[config.mk]
export PLATFORM = asap7
export DESIGN_NAME = int_param_sched
export DESIGN_NICKNAME = d
export VERILOG_FILES = /design/src/rtl/int_param_sched.sv
export SDC_FILE = /design/constraint.sdc
export NUM_CORES = 1
export LEC_CHECK = 0
export BUFFER_PORTS_ARGS = -buffer_cell BUFx2_ASAP7_75t_R
export CORE_ASPECT_RATIO = 1.2
export CORE_MARGIN = 1
export CORE_UTILIZATION = 45
export CORNER = TC
export DETAILED_ROUTE_END_ITERATION = 8
export PLACE_DENSITY = 0.67
export SKIP_CTS_REPAIR_TIMING = 1
export SYNTH_ARGS = -nofsm -noshare
export SYNTH_HDL_FRONTEND = slang
export SYNTH_SLANG_ARGS = --single-unit
[constraint.sdc]
# times in ps, capacitances in fF
create_clock -name clk -period 380 [get_ports clk]
set_clock_uncertainty 10 [all_clocks]
set_input_delay 57 -clock clk [delete_from_list [all_inputs] [get_ports clk]]
set_output_delay 57 -clock clk [all_outputs]
set_load 2 [all_outputs]
[src/rtl/int_param_sched.sv]
// Interrupter parameter scheduler: soft-start ramp, burst gating and over-current lockout.
// Prescaled tick drives ramp/burst/decay timing; all outputs registered.
module int_param_sched #(
    parameter int CLK_MHZ     = 100,
    parameter int TICK_US     = 100,
    parameter int PAR_MAX_VAL = 255,
    parameter int FAULT_MAX   = 4,
    parameter int FAULT_DECAY = 8,
    localparam int W = $clog2(PAR_MAX_VAL + 1)
) (
    input  logic         clk,
    input  logic         rst,
    input  logic         en,
    input  logic [W-1:0] freq_tgt,
    input  logic [W-1:0] pw_tgt,
    input  logic [7:0]   burst_on,
    input  logic [7:0]   burst_off,
    input  logic         ocd_evt,
    input  logic         fault_clr,
    output logic [W-1:0] freq_par,
    output logic [W-1:0] pw_par,
    output logic         gate,
    output logic         fault,
    output logic [2:0]   state
);

    localparam int TICK_DIV = CLK_MHZ * TICK_US;
    localparam int PRE_W    = (TICK_DIV > 1) ? $clog2(TICK_DIV) : 1;
    localparam int FC_W     = $clog2(FAULT_MAX + 1);
    localparam int DC_W     = (FAULT_DECAY > 1) ? $clog2(FAULT_DECAY) : 1;

    typedef enum logic [2:0] {
        S_IDLE    = 3'd0,
        S_RAMP    = 3'd1,
        S_RUN_ON  = 3'd2,
        S_RUN_OFF = 3'd3,
        S_FAULT   = 3'd4
    } state_t;

    state_t          st;
    logic [PRE_W-1:0] pre;
    logic            tick;
    logic [FC_W-1:0] fcnt;
    logic [DC_W-1:0] dcnt;
    logic            trip;
    logic [7:0]      bcnt;

    assign tick  = (pre == PRE_W'(TICK_DIV - 1));
    assign trip  = (fcnt == FC_W'(FAULT_MAX));
    assign state = st;

    always_ff @(posedge clk or posedge rst) begin
        if (rst) begin
            pre <= '0;
        end else if (tick) begin
            pre <= '0;
        end else begin
            pre <= pre + 1'b1;
        end
    end

    // Counter is frozen while locked out so the trip stays latched until cleared.
    always_ff @(posedge clk or posedge rst) begin
        if (rst) begin
            fcnt <= '0;
            dcnt <= '0;
        end else if (st == S_FAULT) begin
            if (fault_clr && !en) begin
                fcnt <= '0;
                dcnt <= '0;
            end
        end else if (ocd_evt) begin
            if (!trip) begin
                fcnt <= fcnt + 1'b1;
            end
            dcnt <= '0;
        end else if (tick) begin
            if (dcnt == DC_W'(FAULT_DECAY - 1)) begin
                dcnt <= '0;
                if (fcnt != '0) begin
                    fcnt <= fcnt - 1'b1;
                end
            end else begin
                dcnt <= dcnt + 1'b1;
            end
        end
    end

    always_ff @(posedge clk or posedge rst) begin
        if (rst) begin
            st       <= S_IDLE;
            freq_par <= '0;
            pw_par   <= '0;
            gate     <= 1'b0;
            fault    <= 1'b0;
            bcnt     <= '0;
        end else if (st != S_FAULT && trip) begin
            st       <= S_FAULT;
            freq_par <= '0;
            pw_par   <= '0;
            gate     <= 1'b0;
            fault    <= 1'b1;
        end else begin
            if (tick && st != S_FAULT) begin
                freq_par <= freq_tgt;
            end
            unique case (st)
                S_IDLE: begin
                    pw_par <= '0;
                    gate   <= 1'b0;
                    if (en) begin
                        st   <= S_RAMP;
                        gate <= 1'b1;
                    end
                end
                S_RAMP: begin
                    if (!en) begin
                        st     <= S_IDLE;
                        pw_par <= '0;
                        gate   <= 1'b0;
                    end else if (pw_par >= pw_tgt) begin
                        st     <= S_RUN_ON;
                        pw_par <= pw_tgt;
                        bcnt   <= burst_on;
                    end else if (tick) begin
                        pw_par <= pw_par + 1'b1;
                    end
                end
                S_RUN_ON: begin
                    if (!en) begin
                        st     <= S_IDLE;
                        pw_par <= '0;
                        gate   <= 1'b0;
                    end else if (pw_tgt > pw_par) begin
                        st <= S_RAMP;
                    end else begin
                        if (pw_tgt < pw_par) begin
                            pw_par <= pw_tgt;
                        end
                        // burst_on == 0 means continuous: the counter is never consulted.
                        if (burst_on != 8'd0 && tick) begin
                            if (bcnt <= 8'd1) begin
                                if (burst_off != 8'd0) begin
                                    st   <= S_RUN_OFF;
                                    gate <= 1'b0;
                                    bcnt <= burst_off;
                                end else begin
                                    bcnt <= burst_on;
                                end
                            end else begin
                                bcnt <= bcnt - 8'd1;
                            end
                        end
                    end
                end
                S_RUN_OFF: begin
                    if (!en) begin
                        st     <= S_IDLE;
                        pw_par <= '0;
                        gate   <= 1'b0;
                    end else if (tick) begin
                        if (bcnt <= 8'd1) begin
                            st   <= S_RUN_ON;
                            gate <= 1'b1;
                            bcnt <= burst_on;
                        end else begin
                            bcnt <= bcnt - 8'd1;
                        end
                    end
                end
                S_FAULT: begin
                    pw_par <= '0;
                    gate   <= 1'b0;
                    if (fault_clr && !en) begin
                        st    <= S_IDLE;
                        fault <= 1'b0;
                    end
                end
                default: begin
                    st     <= S_IDLE;
                    pw_par <= '0;
                    gate   <= 1'b0;
                end
            endcase
        end
    end

endmodule

# Yosys cells after proc, flatten, opt, wreduce, memory -nomap -nowiden
# Index checks and enable logic that the tools add are counted.
dict set report classes {
  eq_ne 33
  n_mux 62
  magnitude_cmp 4
  reduce_logical 23
  bitwise_logic 1
  addsub 6
}
# operator n
set op_table {}
lappend op_table {{$mux 8} 20}
lappend op_table {{$mux 3} 23}
lappend op_table {{$pmux 8 s3} 2}
lappend op_table {{$ne 4x4->1 const B} 8}
lappend op_table {{$ne 5x5->1 const B} 4}
lappend op_table {{$reduce_bool 8->1} 2}
lappend op_table {{$pmux 3 s5} 1}
lappend op_table {{$reduce_bool 3->1} 5}
lappend op_table {{$add 14x1->14 const B} 1}
lappend op_table {{$eq 14x14->1 const B} 1}
lappend op_table {{$mux 1} 14}
lappend op_table {{$mux 14} 1}
lappend op_table {{$ne 2x2->1 const B} 7}
lappend op_table {{$ne 3x3->1 const B} 4}
lappend op_table {{$eq 3x3->1 const B} 3}
lappend op_table {{$reduce_and 9->1} 1}
lappend op_table {{$add 8x1->8 const B} 1}
lappend op_table {{$ge 8x8->1} 1}
lappend op_table {{$gt 8x8->1} 1}
lappend op_table {{$le 8x1->1 const B} 1}
lappend op_table {{$lt 8x8->1} 1}
lappend op_table {{$reduce_and 8->1} 1}
lappend op_table {{$sub 8x1->8 const B} 1}
lappend op_table {{$reduce_and 7->1} 1}
lappend op_table {{16 further kinds} 24}
dict set report word_totals {
  inputBits 37
  register_bits 49
  wordCells 138
}

# Depth between registers and ports, before layout
# Gate-level depths: netlist (run 1).
dict set report depth {
  ltp_word 8
  ltp_mapped 9
}

# Least setup slack after synthesis (run 1)
# No wires, ideal clock.
dict set report synth_timing {
  kind {reg-to-reg}
  start {register pre[0]}
  end {register pre[13]}
  synth_period_minus_slack_ps 361.1
  path_stages_with_launch 8
  required_time_ps 351.5
  slack_ps 18.9
  n_path_buf 0
  arrival_ps 332.6
  path_cell_list {DFFASRHQNx1 -> OR4x1 -> OR5x1 -> OR2x2 -> OR3x1 -> OR2x2 -> XOR2x2 -> AND2x4}
}
dict set report synth_via {
  elab_chain_len 2
}
# item line_no
set synth_rtl {}
lappend synth_rtl {{from (decl)} 41} ;# logic [PRE_W-1:0] pre;
lappend synth_rtl {{from (signal assigned)} 58} ;# pre <= pre + 1'b1;
lappend synth_rtl {{$add 14x1->14 / $eq 14x14->1 (equally long branches)} {58, 48}}
lappend synth_rtl {{$mux 14 *} 55} ;# end else if (tick) begin
# Mark *: on every way between the ends. The rest lies on a longest branch, timed or not.
# A chain may end at the register's enable or synchronous reset.

# Final worst setup path (run 1)
dict set report layout_timing {
  start {register pre[2]}
  end {register pre[13]}
}
# The elaborated chain is that of the path after synthesis.

==> results.py, run 1 <==
metrics = {
    "worst_setup_path": {
        "path_cells": "OR4x1 > OR5x1 > OR2x2 > OR3x1 > OR2x2 > XOR2x2 > AND2x4",
        "crit_family": "simple AND/OR/NAND/NOR gates",
        "start_kind": "register",
        "slowest_stage": "DFFASRHQNx1",
        "path_class": "reg2reg",
        "path_buf_inv": 0,
        "rr_endpoint": "pre[13]$_DFF_PP0_",
        "critPathRequiredTime_ps": 415,
        "worstReg2RegStart": "pre[2]$_DFF_PP0_",
        "reg2regPathDepth": 7,
        "endpoint_kind": "register",
        "slowest_delay_ps": 73,
        "crit_top_cell": "OR2x2",
        "cp.arrival_ps": 395,
        "reg2reg_slack_ps": 20,
        "cp_max_fo": 4,
    },
    "drt": {
        "dr_wl_m4_um": 82,
        "wl_m2_um": 376,
        "first_pass_iters": 4,
        "via_count": 3894,
        "wl_per_cell_um": 1.800,
        "ant_nets": 0,
        "totalWireLength_um": 1017,
        "viasPerCell": 6.892,
        "drc": 0,
        "drt_iter0_markers": 69,
        "m3_wirelength_um": 521,
    },
    "layout": {
        "syn2layout_area_growth_pct": 19.79,
        "nets": 517,
        "antenna_cells": 0,
        "drive_gt1_frac": 0.3992,
        "finalCoreUtilization": 0.5529,
    },
    "yosys": {
        "ys.flop_type": "DFFASRHQNx1",
        "ys_ff_latch": 49,
        "synth_common_cells": "DFFASRHQNx1, INVx1, AND2x2",
        "ys_seq_area_frac": 0.3713,
        "ys_types": 41,
        "synthCells": 367,
        "yosys.cell_count.top_type": "DFFASRHQNx1",
        "syn-cell-area_um2": 50.02,
        "yosysWarnings": 1,
        "avgSynthCellArea_um2": 0.1363,
        "synth_area_leader_cell": "DFFASRHQNx1",
        "netlist_top_cells_area": "DFFASRHQNx1, XOR2x2, AND2x2",
        "synth_top_area_share": 0.3713,
        "async_flop_share": 1.000,
    },
    "placement": {
        "hpwl_um": 777.2,
        "pre_cts_ws_ps": 13.76,
        "gp_congestion": 0.5522,
        "io_buffers": 57,
    },
    "timing": {
        "tightest_slew_ps": 212.6,
        "finalCritPeriodShare": 0.9472,
        "drv_slew": 0,
        "rsz0062_at_grt": "false",
        "slew_headroom": 0.3358,
        "hold_viol": 0,
        "fin_ws_ps": 20.06,
        "post-route-min-period_ps": 359.9,
        "max_freq_mhz": 2778,
        "tns_ps": 0,
        "setup_viol": 0,
    },
    "die": {
        "fp.coreArea_um2": 108.4,
        "start_util": 0.4615,
        "rows": 42,
        "die_h_um": 13.55,
        "io_pins": 58,
        "die_x_um": 11.62,
        "die_area_um2": 157.5,
    },
    "pwr": {
        "pwr-share-clk": 0.147,
        "switching_share": 0.4162,
        "finalPower_uw": 624.1,
        "peakVddDrop_mv": 3.354,
        "leakage_nw": 46.42,
        "power_density_nw_per_um2": 10410,
        "seqPwrFrac": 0.296,
        "p_int_uw": 364.3,
        "combPwrFrac": 0.557,
        "p_sw_uw": 259.8,
    },
    "clock_tree": {
        "clk_path_buf_depth": 2,
        "cts_buffers": 5,
        "root_buffer": "BUFx4",
        "cts_sinks": 49,
        "htreeDepth": 2,
        "cts_tree": "done",
        "clkLatencyLatePin_ps": 60,
        "clk_pin_slew_ps": 30,
    },
    "worst_hold_path": {
        "whs_endpoint": "bcnt[7]$_DFFE_PP0P_",
        "min_path_type": "in2reg",
        "hold_depth": 3,
        "hold_start": "burst_off[7]",
    },
    "job": {
        "max_cap_viol_count": 0,
    },
    "grt": {
        "grt_max_degree": 50,
        "grt_pass1_wl_um": 1676,
        "grt_pass1_vias": 3706,
        "grt_overflow": 0,
        "grt_use_total": 0.08043,
    },
    "outcome": {
        "status": "complete, no violations",
    },
}
## worst reg2reg max path, stage delays in order, from the launching register on
cell         delay (ps)
DFFASRHQNx1          73
OR4x1                52
OR5x1                60
OR2x2                35
OR3x1                37
OR2x2                27
XOR2x2               34
AND2x4               18
## sequential cells by signal, indices dropped and copies added (netlist names)
register,flops
dcnt,3
state,3
freq_par,8
bcnt,8
pw_par,8
fault,1
pre,14
fcnt,3
gate,1
## power groups by stage
stage	Sequential (mW)	Combinational (mW)	Clock, mW
finish	0.185	0.348	0.0916
global route	0.187	0.364	0.0985
CTS	0.185	0.346	0.0937
detailed placement	0.189	0.345	0
global placement	0.188	0.343	0
floorplan	0.183	0.298	0
## layout by cell type (no fill, tap or decap), types with 8 or more instances in the layout
cell         instances
AND2x2              27
NOR2x1              13
OR2x2               11
AND4x1               9
AO21x1              24
NAND2x1             17
OA21x2              15
XNOR2x2             10
XOR2x2              17
OR3x1               17
AND3x1              18
INVx1               40
AO32x1              12
TIEHIx1             49
BUFx2               57
DFFASRHQNx1         49
BUFx3               16
OAI21x1             13
OR4x1                8
## kinds of logic after synthesis
logic type,after synthesis,synth area share
buf+inv,58,0.06296
other cells,1,0.0008744
xor+xnor,28,0.09006
simple gates,131,0.2425
compound gates,98,0.2270
fa+ha+maj,2,0.005246
flops,49,0.3713
## layout make-up
type | instances | area, µm²
multi-input cells | 259 | 28.27
tie cells | 49 | 2.143
fillers | 609 | 48.46
flip-flops and latches | 49 | 18.57
clock inverters | 2 | 0.2041
clock buffers | 6 | 0.7144
inverters | 42 | 1.866
well taps | 84 | 2.449
repair buffers | 74 | 5.701
## routing by layer
layer | part of all wire | GRT usage | vias up
M1 | - | - | 1479
M2 | 0.37 | 0.1772 | 2149
M3 | 0.51 | 0.1707 | 229
M4 | 0.081 | 0.01860 | 37
M5 | 0.035 | 0.02410 | 0
M6 | 0 | 0 | 0
M7 | 0 | 0 | -
## through the flow
step / instances / hold slack (ps) / cell area [µm²]
2_1_floorplan: 415 / 45.25 / 52.12
3_3_place_gp: 557 / 48.12 / 58.99
3_5_place_dp: 557 / 48.63 / 58.99
4_1_cts: 565 / 4.087 / 59.91
5_1_grt: 565 / 2.803 / 59.92
6_report: 565 / 5.516 / 59.92
## worst max-delay path by stage
stage	from	to	slack, ps	depth (start not counted)
floorplan	pre[0]$_DFF_PP0_	pre[13]$_DFF_PP0_	19	7
global placement	pw_tgt[7]	pw_par[1]$_DFFE_PP0P_	18	8
detailed placement	pw_tgt[7]	pw_par[1]$_DFFE_PP0P_	14	8
CTS	pw_par[7]$_DFFE_PP0P_	pw_par[1]$_DFFE_PP0P_	11	7
global route	pre[2]$_DFF_PP0_	pre[13]$_DFF_PP0_	11	7
finish	pre[2]$_DFF_PP0_	pre[13]$_DFF_PP0_	20	7
(Power assumes the default switching activity.)
==> inputs of run 2 (changes only) <==
==> constraint.sdc (replaced) <==
# times in ps, capacitances in fF
create_clock -name clk -period 380 [get_ports clk]
set_clock_uncertainty 10 [all_clocks]
set_input_delay 76 -clock clk [delete_from_list [all_inputs] [get_ports clk]]
set_output_delay 76 -clock clk [all_outputs]
set_load 2 [all_outputs]
==> run 2 against run 1 <==
Against the previous run:
- total power is 0.75% higher
- fmax down 1.7%
- setup slack got worse by 6.3 ps
==> results.py, run 2 (synthesis results as in run 1) <==
metrics = {
    "worst_hold_path": {
        "min_path_type": "in2reg",
        "whs_endpoint": "bcnt[7]$_DFFE_PP0P_",
        "hold_start": "burst_off[7]",
        "hold_depth": 3,
    },
    "grt": {
        "grt_max_degree": 50,
        "grt_pass1_wl_um": 1688,
        "grt_overflow": 0,
        "grt_use_total": 0.08038,
        "grt_pass1_vias": 3743,
    },
    "die": {
        "die_h_um": 13.55,
        "start_util": 0.4615,
        "die_area_um2": 157.5,
        "die_x_um": 11.62,
        "fp.coreArea_um2": 108.4,
        "rows": 42,
        "io_pins": 58,
    },
    "drt": {
        "drt_iter0_markers": 82,
        "viasPerCell": 6.791,
        "drc": 0,
        "ant_nets": 0,
        "via_count": 3871,
        "wl_per_cell_um": 1.763,
        "totalWireLength_um": 1005,
        "first_pass_iters": 3,
    },
    "layout": {
        "final_cell_mix": "BUFx2, DFFASRHQNx1, TIEHIx1, INVx1, AND2x2",
        "fin_area_um2": 60.59,
        "antenna_cells": 0,
        "finalCoreUtilization": 0.5591,
        "syn2layout_area_growth_pct": 21.13,
        "drive_gt1_frac": 0.4033,
        "largest_register_ffs": 14,
        "final_common_cell": "BUFx2",
        "top_register": "pre",
        "nets": 522,
        "nFillCells": 643,
    },
    "timing": {
        "hold_viol": 0,
        "tns_ps": 0,
        "slew_headroom": 0.2949,
        "max_freq_mhz": 2731,
        "post-route-min-period_ps": 366.2,
        "tightest_slew_ps": 225.6,
        "finalCritPeriodShare": 0.9637,
        "drv_slew": 0,
        "rsz0062_at_grt": "false",
        "setup_viol": 0,
        "hold_ws_ps": 27.06,
    },
    "worst_setup_path": {
        "worstReg2RegStart": "pw_par[6]$_DFFE_PP0P_",
        "cp.arrival_ps": 402,
        "start_kind": "register",
        "path_class": "reg2reg",
        "reg2reg_slack_ps": 14,
        "critPathRequiredTime_ps": 416,
        "cp_max_fo": 6,
        "reg2regPathDepth": 8,
        "critPathLaunch": "pw_par[6]$_DFFE_PP0P_",
        "rr_endpoint": "pw_par[2]$_DFFE_PP0P_",
        "endpoint_kind": "register",
    },
    "pwr": {
        "leakage_nw": 47.16,
        "peakVddDrop_mv": 3.717,
        "finalPower_uw": 628.7,
        "power_density_nw_per_um2": 10380,
    },
    "clock_tree": {
        "cts_sinks": 49,
        "clk_path_buf_depth": 2,
        "htreeDepth": 2,
        "clk_pin_slew_ps": 29,
        "cts_buffers": 5,
        "clkLatencyLatePin_ps": 59,
        "cts_tree": "done",
        "root_buffer": "BUFx4",
    },
    "placement": {
        "hpwl_um": 782,
        "gp_congestion": 0.5620,
        "placed_cell_area_um2": 59.31,
        "io_buffers": 57,
    },
    "outcome": {
        "status": "complete, no violations",
    },
    "job": {
        "max_cap_viol_count": 0,
    },
}
## run 2: cell types whose count changed in the layout (fill, tap and decap cells not counted)
cell and delta:
BUFx10 -1, AO32x2 -1, BUFx3 +4, AO32x1 +1, INVx6 -1, INVx3 +1, BUFx6f +1, BUFx8 +1
INVx4 -1, CKINVDCx6p67 +1
## run 2: worst max path at each step
| stage | endpoint |
|---|---|
| after detailed placement | pw_par[2]$_DFFE_PP0P_ |
| after CTS | bcnt[4]$_DFFE_PP0P_ |
| final | pw_par[2]$_DFFE_PP0P_ |
| after floorplan | pre[13]$_DFF_PP0_ |
| after global routing | pw_par[2]$_DFFE_PP0P_ |
| after global placement | pw_par[2]$_DFFE_PP0P_ |
## run 2: where the power goes
group / switching [mW] / total [mW] / leakage, nW / internal, mW
combinational: 0.173 / 0.354 / 38.4 / 0.181
sequential: 0.0336 / 0.185 / 7.67 / 0.152
clock: 0.0527 / 0.0891 / 1.09 / 0.0364
## run 2: metrics by stage
step                      setup slack (ps)  instances
final                                13.79        570
after global placement               6.804        560
after CTS                            12.03        568
after global routing                 3.350        570
after detailed placement            -1.529        560
after floorplan                      18.90        415
## run 2: worst max-delay path: stages (launching register included)
cell and delay (ps):
DFFASRHQNx1 84, XOR2x2 43, AND4x2 43, OA21x2 29, OA21x2 30, AO32x1 45
BUFx6f 27, AND3x1 24, AO21x1 17
## run 2: area by class of cell
type                            count  area, µm²  share of cell area
Multi-Input combinational cell    259      28.26              0.4663
Clock inverter                      2     0.4228            0.006978
Timing Repair Buffer               79      6.197              0.1023
Inverter                           42      1.866             0.03080
Clock buffer                        6     0.6853             0.01131
Sequential cell                    49      18.57              0.3065
Tap cell                           84      2.449             0.04042
Tie cell                           49      2.143             0.03537
## run 2: routing by layer
layer	vias to the layer above	wire length [µm]	track usage
M1	1489	-	-
M2	2161	400	0.1825
M3	184	510	0.1695
M4	37	62	0.01631
M5	0	31	0.02172
M6	0	0	0
M7	-	0	0
==> inputs of run 3 (changes only) <==
CELL_PAD_IN_SITES_DETAIL_PLACEMENT = 0   (was not set)
CELL_PAD_IN_SITES_GLOBAL_PLACEMENT = 1   (was not set)
PLACE_DENSITY = not set   (was 0.67)
PLACE_DENSITY_LB_ADDON = 0.1   (was not set)
==> run 3 against run 2 <==
Against the previous run:
- worst hold slack lost 1.1 ps
- sequential cell count did not move
- register-to-register slack got worse by 3 ps
- sequential share of layout area grew 0.20 points
- via count increased by 0.31%
- first-iteration DRC count decreased by 6.1%
- setup slack lost 3.2 ps
- critical path depth unchanged
- design area shrank 0.65%
- largest cell class unchanged
- core utilization is 0.36 points lower
- global-route usage grew 0.19 points
==> results.py, run 3 (synthesis results as in run 1) <==
metrics = {
    "outcome": {
        "status": "complete, no violations",
    },
    "worst_setup_path": {
        "path_buf_inv": 1,
        "reg2regPathDepth": 8,
        "reg2reg_slack_ps": 11,
        "critPathRequiredTime_ps": 412,
        "crit_top_cell": "OR2x2",
        "endpoint_kind": "register",
        "slowest_delay_ps": 68,
        "worstReg2RegStart": "pre[3]$_DFF_PP0_",
        "path_cells": "OR4x1 > BUFx3 > OR5x1 > OR2x2 > OR3x1 > OR2x2 > XOR2x2 > AND2x4",
        "rr_endpoint": "pre[13]$_DFF_PP0_",
        "slowest_stage": "DFFASRHQNx1",
        "start_kind": "register",
        "cp.arrival_ps": 402,
        "path_class": "reg2reg",
        "crit_family": "simple AND/OR/NAND/NOR gates",
        "cp_max_fo": 5,
    },
    "layout": {
        "antenna_cells": 0,
        "final_cell_mix": "BUFx2, DFFASRHQNx1, TIEHIx1, INVx1, AND2x2",
        "drive_gt1_frac": 0.4045,
        "largest_register_ffs": 14,
        "nets": 523,
        "finalCoreUtilization": 0.5554,
        "final_common_cell": "BUFx2",
        "top_register": "pre",
        "syn2layout_area_growth_pct": 20.34,
        "instances_no_fill": 571,
    },
    "die": {
        "io_pins": 58,
        "die_x_um": 11.62,
        "start_util": 0.4615,
        "die_area_um2": 157.5,
        "die_h_um": 13.55,
        "fp.coreArea_um2": 108.4,
        "rows": 42,
    },
    "job": {
        "max_cap_viol_count": 0,
    },
    "placement": {
        "gp_congestion": 0.5548,
        "io_buffers": 57,
        "pre_cts_ws_ps": 2.928,
        "hpwl_um": 802.6,
        "dp_cells": 563,
    },
    "worst_hold_path": {
        "hold_start": "burst_off[7]",
        "hold_depth": 3,
        "min_path_type": "in2reg",
        "whs_endpoint": "bcnt[7]$_DFFE_PP0P_",
    },
    "pwr": {
        "leakage_nw": 46.82,
        "peakVddDrop_mv": 3.775,
        "power_density_nw_per_um2": 10280,
    },
    "timing": {
        "tightest_slew_ps": 220.3,
        "tns_ps": 0,
        "setup_viol": 0,
        "fin_ws_ps": 10.61,
        "rsz0062_at_grt": "false",
        "slew_headroom": 0.3114,
        "post-route-min-period_ps": 369.4,
        "finalCritPeriodShare": 0.9721,
        "hold_ws_ps": 25.93,
        "hold_viol": 0,
        "max_freq_mhz": 2707,
        "drv_slew": 0,
    },
    "grt": {
        "grt_use_total": 0.08225,
        "grt_max_degree": 50,
        "grt_overflow": 0,
        "grt_pass1_wl_um": 1694,
        "grt_pass1_vias": 3661,
    },
    "drt": {
        "drc": 0,
        "via_count": 3883,
        "first_pass_iters": 3,
        "wl_per_cell_um": 1.802,
        "viasPerCell": 6.800,
        "drt_iter0_markers": 77,
        "ant_nets": 0,
        "totalWireLength_um": 1029,
    },
    "clock_tree": {
        "root_buffer": "BUFx4",
        "htreeDepth": 2,
        "cts_tree": "done",
        "clk_path_buf_depth": 2,
        "cts_buffers": 5,
        "cts_sinks": 49,
        "clkLatencyLatePin_ps": 58,
        "clk_pin_slew_ps": 28,
    },
}
-- run 3: changes by cell type in the layout (fill, tap and decap cells not counted) --
cell / before / now
BUFx3: 20 / 23
BUFx6f: 2 / 0
BUFx2: 57 / 59
CKINVDCx6p67: 1 / 0
INVx4: 0 / 1
BUFx8: 1 / 0
INVx3: 1 / 0
-- run 3: power by group --
part / internal [mW] / switching [mW]
Combinational: 0.180 / 0.174
Sequential: 0.152 / 0.0332
Clock: 0.0304 / 0.0487
-- run 3: final cells by class --
cell class	count	area, µm²
clock buffers	7	0.6561
clock inverters	1	0.08748
fillers	652	48.19
inverters	42	1.866
multi-input cells	259	28.26
flip-flops and latches	49	18.57
well taps	84	2.449
tie cells	49	2.143
repair buffers	80	6.167
-- run 3: worst max path at each step --
stage                     cells after the start               endpoint        startpoint
after floorplan                               7      pre[13]$_DFF_PP0_  pre[0]$_DFF_PP0_
after global placement                        9  pw_par[4]$_DFFE_PP0P_         pw_tgt[4]
after detailed placement                      9  pw_par[2]$_DFFE_PP0P_         pw_tgt[7]
after CTS                                     8      pre[13]$_DFF_PP0_  pre[3]$_DFF_PP0_
after global routing                          8      pre[13]$_DFF_PP0_  pre[3]$_DFF_PP0_
final                                         8      pre[13]$_DFF_PP0_  pre[3]$_DFF_PP0_
-- run 3: worst reg2reg max path, delay by kind of cell (launching register included) --
family | cells | stage delay [ps]
and+or+nand+nor | 6 | 216
DFF | 1 | 68
xor gates and xnor gates | 1 | 33
buffers and inverters | 1 | 27
-- run 3: per-layer routing --
metal / wire length (µm) / global-route usage / share of wire
M7: 0 / 0 / 0
M6: 0 / 0 / 0
M5: 41 / 0.02754 / 0.040
M4: 78 / 0.02013 / 0.076
M3: 525 / 0.1750 / 0.51
M2: 384 / 0.1770 / 0.37
-- run 3: metrics by stage --
step,power [mW],area [µm²]
2_1_floorplan,0.4810,52.12
3_3_place_gp,0.5410,59.46
3_5_place_dp,0.5424,59.46
4_1_cts,0.6217,60.20
5_1_grt,0.6451,60.20
6_report,0.6189,60.20
